===== config.mk =====
export PLATFORM = asap7
export DESIGN_NAME = alu_arbiter
export DESIGN_NICKNAME = d
export VERILOG_FILES = /design/src/rtl/alu_arbiter.sv
export SDC_FILE = /design/constraint.sdc
export NUM_CORES = 1
export LEC_CHECK = 0
export BUFFER_PORTS_ARGS = -buffer_cell BUFx2_ASAP7_75t_R
export CAP_MARGIN = 20
export CELL_PAD_IN_SITES_DETAIL_PLACEMENT = 1
export CELL_PAD_IN_SITES_GLOBAL_PLACEMENT = 2
export CORE_MARGIN = 0.5
export CORE_UTILIZATION = 31
export CORNER = WC
export CTS_CLUSTER_DIAMETER = 25
export DETAILED_ROUTE_END_ITERATION = 12
export PLACE_DENSITY_LB_ADDON = 0.15
export SYNTH_ARGS = -nofsm -noshare
export SYNTH_HDL_FRONTEND = slang
export SYNTH_SLANG_ARGS = --single-unit
export TNS_END_PERCENT = 20

===== constraint.sdc =====
# times in ps, capacitances in fF
create_clock -name clk -period 410 [get_ports clk]
set_input_delay 20.5 -clock clk [delete_from_list [all_inputs] [get_ports clk]]
set_output_delay 20.5 -clock clk [all_outputs]
set_load 10 [all_outputs]

===== src/rtl/alu_arbiter.sv =====
// Shares one combinational ALU between two valid/ready requesters.
// ALU_ARB_RR_EN selects round-robin priority; otherwise requester 0 always wins.
module alu_arbiter #(
  parameter int WIDTH = 32
) (
  input  logic             clk,
  input  logic             rst_n,
  input  logic [1:0]       req_valid,
  output logic [1:0]       req_ready,
  input  logic [2:0]       req_op0,
  input  logic [2:0]       req_op1,
  input  logic [WIDTH-1:0] req_a0,
  input  logic [WIDTH-1:0] req_b0,
  input  logic [WIDTH-1:0] req_a1,
  input  logic [WIDTH-1:0] req_b1,
  output logic [1:0]       rsp_valid,
  input  logic [1:0]       rsp_ready,
  output logic [WIDTH-1:0] rsp_data,
  output logic             rsp_zero,
  output logic [WIDTH-1:0] alu_a,
  output logic [WIDTH-1:0] alu_b,
  output logic [2:0]       alu_ctrl,
  input  logic [WIDTH-1:0] alu_out,
  input  logic             alu_zero,
  output logic             busy
);

  typedef enum logic [1:0] {IDLE, EXEC, RESP} state_t;

  state_t state, state_next;
  logic   grant;
  logic   sel;

`ifdef ALU_ARB_RR_EN
  logic ptr;

  // Priority passes to the other requester once a response handshake completes
  always_ff @(posedge clk or negedge rst_n) begin
    if (!rst_n) begin
      ptr <= 1'b0;
    end else if (state == RESP && rsp_ready[grant]) begin
      ptr <= ~grant;
    end
  end

  always_comb begin
    sel = (req_valid == 2'b11) ? ptr : req_valid[1];
  end
`else
  always_comb begin
    sel = req_valid[1] & ~req_valid[0];
  end
`endif

  always_comb begin
    state_next = state;
    req_ready  = 2'b00;
    rsp_valid  = 2'b00;
    case (state)
      IDLE: begin
        if (rst_n && (req_valid != 2'b00)) begin
          req_ready[sel] = 1'b1;
          state_next     = EXEC;
        end
      end
      EXEC: begin
        state_next = RESP;
      end
      RESP: begin
        rsp_valid[grant] = 1'b1;
        if (rsp_ready[grant]) begin
          state_next = IDLE;
        end
      end
      default: begin
        state_next = IDLE;
      end
    endcase
  end

  always_ff @(posedge clk or negedge rst_n) begin
    if (!rst_n) begin
      state    <= IDLE;
      grant    <= 1'b0;
      alu_a    <= '0;
      alu_b    <= '0;
      alu_ctrl <= 3'b000;
      rsp_data <= '0;
      rsp_zero <= 1'b0;
    end else begin
      state <= state_next;
      if (state == IDLE && req_valid != 2'b00) begin
        grant    <= sel;
        alu_a    <= sel ? req_a1 : req_a0;
        alu_b    <= sel ? req_b1 : req_b0;
        alu_ctrl <= sel ? req_op1 : req_op0;
      end
      // Result is held through RESP so back-pressure cannot disturb it
      if (state == EXEC) begin
        rsp_data <= alu_out;
        rsp_zero <= alu_zero;
      end
    end
  end

  assign busy = (state != IDLE);

endmodule


======== Yosys cells after proc, flatten, opt, wreduce, memory -nomap -nowiden ========
Index checks and enable logic that the tools add are counted.
W data, S select, Z words.
cells by class
  multiplexer cells ....................... 15
  reductions and logical operators ........ 8
  $lt $le $gt $ge ......................... 4
  bitwise operators ....................... 2
  equality and inequality tests ........... 4
operators by type and width
  operator              count
  $mux W32              2
  $mux W2               5
  $pmux W2 S3           1
  $logic_and A1 B1 Y1   4
  $lt A1 B2 Y1 const B  2
  $mux W1               4
  $ne A2 B2 Y1 const B  2
  $reduce_bool A2 Y1    2
  $mux W3               1
  $demux W1 S1          2
  $eq A2 B1 Y1 const B  1
  $eq A2 B2 Y1 const B  1
  $ge A1 B1 Y1 const B  2
  $logic_not A2 Y1      1
  $reduce_and A2 Y1     1
  $and A1 B1 Y1         1
  $not A1 Y1            1
word-level totals
  input bits .............................. 173
  output and inout bits ................... 105
  register bits ........................... 103

======== Logic depth before layout (Yosys ltp) ========
Gate-level depths: netlist of run 1.
  depth after elaboration ................. 8
  gate-level depth with buffers ........... 6
  depth with buffers taken out ............ 3

======== Worst setup path after synthesis of run 1 ========
No wires, ideal clock.
  path kind ............................... reg2reg
  start ................................... register state[1]
  end ..................................... register alu_a[0]
  slack ................................... 55.4 ps
  data arrival time ....................... 319.9 ps
  path buffers ............................ 3
  cell stages (with the launch flop) ...... 7
  cells stage by stage .................... DFFASRHQNx1 > BUFx3 > AND2x2 > OAI21x1 > BUFx6f > BUFx3 > OA31x2
between the ends
  word-level cells in the longest chain between the ends .. 2
ends and longest elaborated chain
  item                      line  source
  start: declaration        30    state_t state, state_next;
  start signal: assignment  91    state <= state_next;
  $logic_not A2 Y1          92    if (state == IDLE && req_valid != 2'b00) begin
  $logic_and A1 B1 Y1       92
  end signal: assignment    94    alu_a <= sel ? req_a1 : req_a0;
  end: declaration          20    output logic [WIDTH-1:0] alu_a,
No other way between the ends.
A chain may end at the register's enable or synchronous reset.

======== Worst setup path after layout of run 1 ========
  start ................................... register state[0]
  end ..................................... register alu_b[5]
between the ends
  word-level cells in the longest chain between the ends .. 2
ends and longest elaborated chain
  item                    line  source
  $logic_not A2 Y1        92
  $logic_and A1 B1 Y1     92
  end signal: assignment  95    alu_b <= sel ? req_b1 : req_b0;
  end: declaration        21    output logic [WIDTH-1:0] alu_b,
No other way between the ends.

==> results of run 1 <==
-- worst register-to-register path, stage delays in order (launching register included) --
cell,delay (ps)
DFFASRHQNx1,100
BUFx2,46
OA211x2,64
BUFx6f,43
OR2x2,83
OA31x2,41
BUFx2,29
-- logic make-up (layout without fill, tap and decap cells) --
family | count (synthesis) | count (layout) | synth area share
buffers and inverters | 161 | 763 | 0.1031
and+or+nand+nor | 175 | 175 | 0.1728
other | 1 | 103 | 0.0004933
DFF | 103 | 103 | 0.4403
AOI/OAI and AO/OA | 174 | 174 | 0.2833
-- synth_stat cells --
cell / number
DFFASRHQNx1: 103
BUFx6f: 5
OA21x2: 68
INVx1: 106
TIEHIx1: 1
AO21x1: 35
OA31x2: 67
OA211x2: 2
AND4x1: 1
OR2x2: 67
OAI21x1: 2
BUFx2: 41
AND3x1: 103
BUFx3: 9
AND2x2: 2
NAND2x1: 2
-- power by group --
group          total [mW]  switching [mW]  leakage, nW  internal (mW)
Sequential          0.441          0.0330          257          0.408
Clock               0.134          0.0882         28.8         0.0459
Combinational        1.20           0.751         1090          0.443
Total                1.77           0.872         1380          0.897
-- cell type report --
class | count | area (um^2)
Clock buffer | 10 | 1.094
Clock inverter | 6 | 1.050
Fill cell | 2139 | 140.0
Inverter | 106 | 4.695
Multi-Input combinational cell | 349 | 40.44
Sequential cell | 103 | 39.05
Tap cell | 124 | 3.616
Tie cell | 103 | 4.505
Timing Repair Buffer | 641 | 47.55
-- flip-flops by register name (all words and copies together) (netlist names) --
signal    count
state         2
rsp_zero      1
alu_ctrl      3
alu_a        32
alu_b        32
grant         1
rsp_data     32
-- repair_timing --
| item | 4_1_cts | 5_1_grt |
|---|---|---|
| gates resized for setup | 0 | 0 |
| hold endpoints to repair | 206 | 68 |
| hold buffers | 221 | 124 |
| setup buffers | 1 | 1 |
| endpoints found under the setup margin | 1 | 37 |
-- through the flow --
| stage | TNS, ps | cells | instance area, um^2 |
|---|---|---|---|
| 3_5_place_dp | 0 | 1079 | 114.6 |
| 5_1_grt | -20.28 | 1442 | 142.0 |
| 3_3_place_gp | 0 | 1079 | 114.6 |
| 4_1_cts | 0 | 1317 | 132.9 |
| 2_1_floorplan | 0 | 716 | 93.14 |
| 6_report | 0 | 1442 | 142.0 |
-- metal layers --
layer / vias to the layer above / global-route usage
M1: 3326 / -
M2: 4618 / 0.2057
M3: 490 / 0.2019
M4: 169 / 0.03668
M5: 0 / 0.04096
M6: 0 / 0
M7: - / 0
-- how the worst max path moves through the flow --
stage             start      endpoint  slack (ps)  cells after the start
4_1_cts        state[1]  req_ready[1]           3                      3
2_1_floorplan  state[1]      alu_a[0]          55                      6
3_3_place_gp   state[0]     alu_a[24]          30                      4
5_1_grt        state[0]      alu_b[7]          -5                      6
3_5_place_dp   state[0]     alu_a[26]          27                      4
6_report       state[0]      alu_b[5]           4                      6
==> impl_metrics.json, run 1 <==
{
  "status": "finished clean",
  "wl_m4_um": 225,
  "die_h_um": 17.91,
  "crit_path_max_fanout": 43,
  "cpPeakStageDelay_ps": 100,
  "ir_drop_mv": 4.191,
  "maxSlewHeadroom": 0.2354,
  "synth_largest_area_cell": "DFFASRHQNx1",
  "synthToLayoutAreaGrowth_pct": 60.13,
  "cts_tree": "done",
  "r2r-end": "alu_b[5]",
  "grt_pass1_vias": 8292,
  "r2r_cells": 6,
  "synth-seq-cells": 103,
  "path_buf_inv": 3,
  "r2r_start": "state[0]",
  "crit_slowest_cell": "DFFASRHQNx1",
  "finalMaxSlewViolations": 0,
  "io-pin-count": 278,
  "power.density_nw_per_um2": 12470,
  "holdPathStages": 4,
  "viasPerCell": 5.966,
  "whs_endpoint": "alu_a[2]",
  "critPathMostFrequentCell": "BUFx2",
  "cts_buffer_depth": 2,
  "drive_gt1_frac": 0.6563,
  "die_area_um2": 320.9,
  "yosysTopAreaCellShare": 0.4403,
  "drt-initial-drc-count": 118,
  "period_share": 0.9904,
  "rrSetupSlack_ps": 4,
  "cts_made_buffers": 9,
  "wl_m2_um": 1037,
  "htree_levels": 3,
  "wirelength_um": 2764,
  "clock-root-buffer": "BUFx4",
  "hold_viol": 0,
  "via_count": 8603,
  "wl_per_cell_um": 1.917,
  "mostFrequentLayoutCell": "BUFx2",
  "cp-start-kind": "register",
  "synthesis.area_um2": 88.68,
  "fmax_mhz": 2463,
  "rows": 62,
  "tightestPinTransition_ps": 244.7,
  "fin_nets": 1486,
  "finish.utilization": 0.5035,
  "leakage_nw": 1379,
  "total_power_mw": 1.771,
  "criticalPathCategory": "register to register",
  "fin_ws_ps": 3.938,
  "setup.worst_path.end_class": "register",
  "hold_ws_ps": 12.19,
  "fin_crit_ps": 406.1,
  "post-place-ws_ps": 27.21,
  "clock-sinks": 103,
  "hold_class": "input pin to register",
  "worstPathCellList": "BUFx2 > OA211x2 > BUFx6f > OR2x2 > OA31x2 > BUFx2",
  "start_util": 0.3144,
  "synth_area_leaders": "DFFASRHQNx1 44%, OA31x2 17%, AND3x1 10%",
  "cap_violations": 0,
  "dp_hpwl_um": 1690,
  "grt_overflow": 0,
  "die_w_um": 17.91,
  "cts.clk_slew.worst_paths_ps": 48,
  "hp-start": "req_valid[0]",
  "grt_max_degree": 70,
  "final_cell_mix": "623 x BUFx2, 104 x INVx1, 103 x AND3x1, 103 x DFFASRHQNx1, 103 x TIEHIx1",
  "syn_inst": 614,
  "place_congestion": 0.5380,
  "synth.distinct_cells": 16,
  "track_usage": 0.09904,
  "yosysWarnings": 1,
  "final-setup-viol-count": 0,
  "ant_nets": 0,
  "critPathTopFamily": "buffers and inverters",
  "first_pass_iters": 3,
  "grt_first_pass_wirelength_um": 4065,
  "cp_data_required_time_ps": 509,
  "fin_skew_ps": 6.695,
  "synth-seq-area-share": 0.4403,
  "portBuffers": 277,
  "cp_data_arrival_time_ps": 505,
  "antennaDiodeCount": 0,
  "postSynthAreaPerCell_um2": 0.1444,
  "top_layer_used": "M5",
  "coreArea_um2": 282.0,
  "m3_length_um": 1351,
  "drc": 0,
  "clk_latency_ps": 99
}
Power figures use the tool's default switching activity.
==> inputs of run 2 (changes only) <==
Settings changed: RECOVER_POWER set to 100.
==> run 2 against run 1 <==
Effect of this change: the flow now finishes with violations (max-slew violations); die area unchanged; flip-flop and latch count unchanged; critical endpoint unchanged; clock power about the same; register-to-register slack better by 3 ps; via count about the same; core utilization about the same; total power about the same; critical path type unchanged.
==> impl_metrics.json, run 2 (synthesized netlist as in run 1, its figures left out) <==
{
  "critPathTopFamily": "buffers and inverters",
  "fin_tns_setup_ps": 0,
  "path_buf_inv": 3,
  "hold_class": "input pin to register",
  "cp-start-kind": "register",
  "fin_ws_ps": 6.979,
  "crit_slowest_cell": "DFFASRHQNx1",
  "ir_drop_mv": 4.193,
  "fmax_mhz": 2481,
  "worstPathCellList": "BUFx2 > OA211x2 > BUFx6f > OR2x2 > OA31x2 > BUFx2",
  "wl_per_cell_um": 1.917,
  "final-setup-viol-count": 0,
  "finish.utilization": 0.5030,
  "viasPerCell": 5.969,
  "fin_crit_ps": 403.0,
  "maxSlewHeadroom": -0.2966,
  "coreArea_um2": 282.0,
  "grt_overflow": 0,
  "fin_area_um2": 141.9,
  "fin_skew_ps": 6.697,
  "grt_pass1_vias": 8292,
  "cts.clk_slew.worst_paths_ps": 48,
  "portBuffers": 277,
  "cts_made_buffers": 9,
  "multi_input_area_um2": 40.44,
  "final_cell_mix": "626 x BUFx2, 104 x INVx1, 103 x AND3x1, 103 x DFFASRHQNx1, 103 x TIEHIx1",
  "dp_hpwl_um": 1690,
  "ant_nets": 0,
  "synthToLayoutAreaGrowth_pct": 59.98,
  "grt_max_degree": 70,
  "finalMaxSlewViolations": 79,
  "placed_cell_area_um2": 114.6,
  "drt-initial-drc-count": 135,
  "setup.worst_path.end_class": "register",
  "via_count": 8607,
  "drive_gt1_frac": 0.6563,
  "fin_nets": 1486,
  "grt_first_pass_wirelength_um": 4065,
  "first_pass_iters": 3,
  "violations": "max-slew violations",
  "period_share": 0.9830,
  "cts_buffer_depth": 2,
  "hold_viol": 0,
  "rows": 62,
  "htree_levels": 3,
  "drc": 0,
  "place_congestion": 0.5380,
  "clock-sinks": 103,
  "power.density_nw_per_um2": 12480,
  "die_h_um": 17.91,
  "clock-root-buffer": "BUFx4",
  "cap_violations": 0,
  "die_w_um": 17.91,
  "critPathMostFrequentCell": "BUFx2",
  "antennaDiodeCount": 0,
  "cp_data_arrival_time_ps": 502,
  "criticalPathCategory": "register to register",
  "cts-resized-gates": 0,
  "top_regs": "alu_a x32, alu_b x32, rsp_data x32",
  "die_area_um2": 320.9,
  "cpPeakStageDelay_ps": 100,
  "mostFrequentLayoutCell": "BUFx2",
  "cts_tree": "done",
  "wirelength_um": 2764,
  "seq_area_um2": 39.05,
  "start_util": 0.3144,
  "cp_data_required_time_ps": 509,
  "tightestPinTransition_ps": 414.9,
  "leakage_nw": 1376,
  "total_power_mw": 1.770,
  "fill_cells": 2143,
  "clk_latency_ps": 99,
  "io-pin-count": 278,
  "track_usage": 0.09904,
  "crit_path_max_fanout": 43,
  "status": "finished with violations",
  "post-place-ws_ps": 27.21
}
-- run 2: cell types whose count changed in the layout (fill, tap and decap cells not counted) --
| cell | delta |
|---|---|
| BUFx2 | +3 |
| BUFx5 | -2 |
| BUFx4f | -1 |
-- run 2: final cells by class --
| class | count | share of cell area |
|---|---|---|
| Sequential cell | 103 | 0.2752 |
| Tap cell | 124 | 0.02549 |
| Inverter | 106 | 0.03309 |
| Multi-Input combinational cell | 349 | 0.2851 |
| Clock buffer | 10 | 0.007708 |
| Clock inverter | 6 | 0.007400 |
| Tie cell | 103 | 0.03176 |
| Timing Repair Buffer | 641 | 0.3342 |
-- run 2: layer usage --
layer	GRT usage	routed length (um)	vias up
M7	0	0	-
M6	0	0	0
M5	0.04096	148	0
M4	0.03668	224	169
M3	0.2019	1351	490
M2	0.2057	1039	4622
M1	-	-	3326
-- run 2: worst paths after layout --
path | to | slack (ps) | from | depth (start not counted)
worst max-delay path | alu_b[5] | 7 | state[0] | 6
worst min-delay path | alu_a[2] | 12 | req_valid[0] | 4
worst max register to register | alu_b[5] | 7 | state[0] | 6
worst min register to register | rsp_data[31] | 102 | rsp_data[31] | 2
max in group asynchronous | alu_b[26] | 126 | rst_n | 7
min in group asynchronous | rsp_data[19] | 37 | rst_n | 6
-- run 2: per-stage QoR --
| stage | instances | hold slack (ps) |
|---|---|---|
| 3_5_place_dp | 1079 | 15.24 |
| 3_3_place_gp | 1079 | 15.14 |
| 4_1_cts | 1317 | -36.25 |
| 2_1_floorplan | 716 | -7.748 |
| 5_1_grt | 1442 | 5.638 |
| 6_report | 1442 | 12.12 |
-- run 2: where the power goes --
group	switching [mW]	leakage, nW	internal [mW]	total, mW
Sequential	0.0329	257	0.408	0.442
Combinational	0.751	1090	0.443	1.19
Clock	0.0881	28.8	0.0459	0.134
Total	0.872	1380	0.897	1.77
-- run 2: worst reg2reg max path, delay by kind of cell (launching register included) --
| family | cells | stage delay (ps) |
|---|---|---|
| buffers and inverters | 3 | 118 |
| DFF | 1 | 100 |
| AOI/OAI and AO/OA | 2 | 105 |
| and+or+nand+nor | 1 | 80 |
-- run 2: repair_timing --
| action | CTS | global route |
|---|---|---|
| gates cloned | 0 | 0 |
| hold buffers | 221 | 124 |
| endpoints found under the setup margin | 1 | 37 |
| hold endpoints to repair | 206 | 68 |
| setup buffers | 1 | 1 |
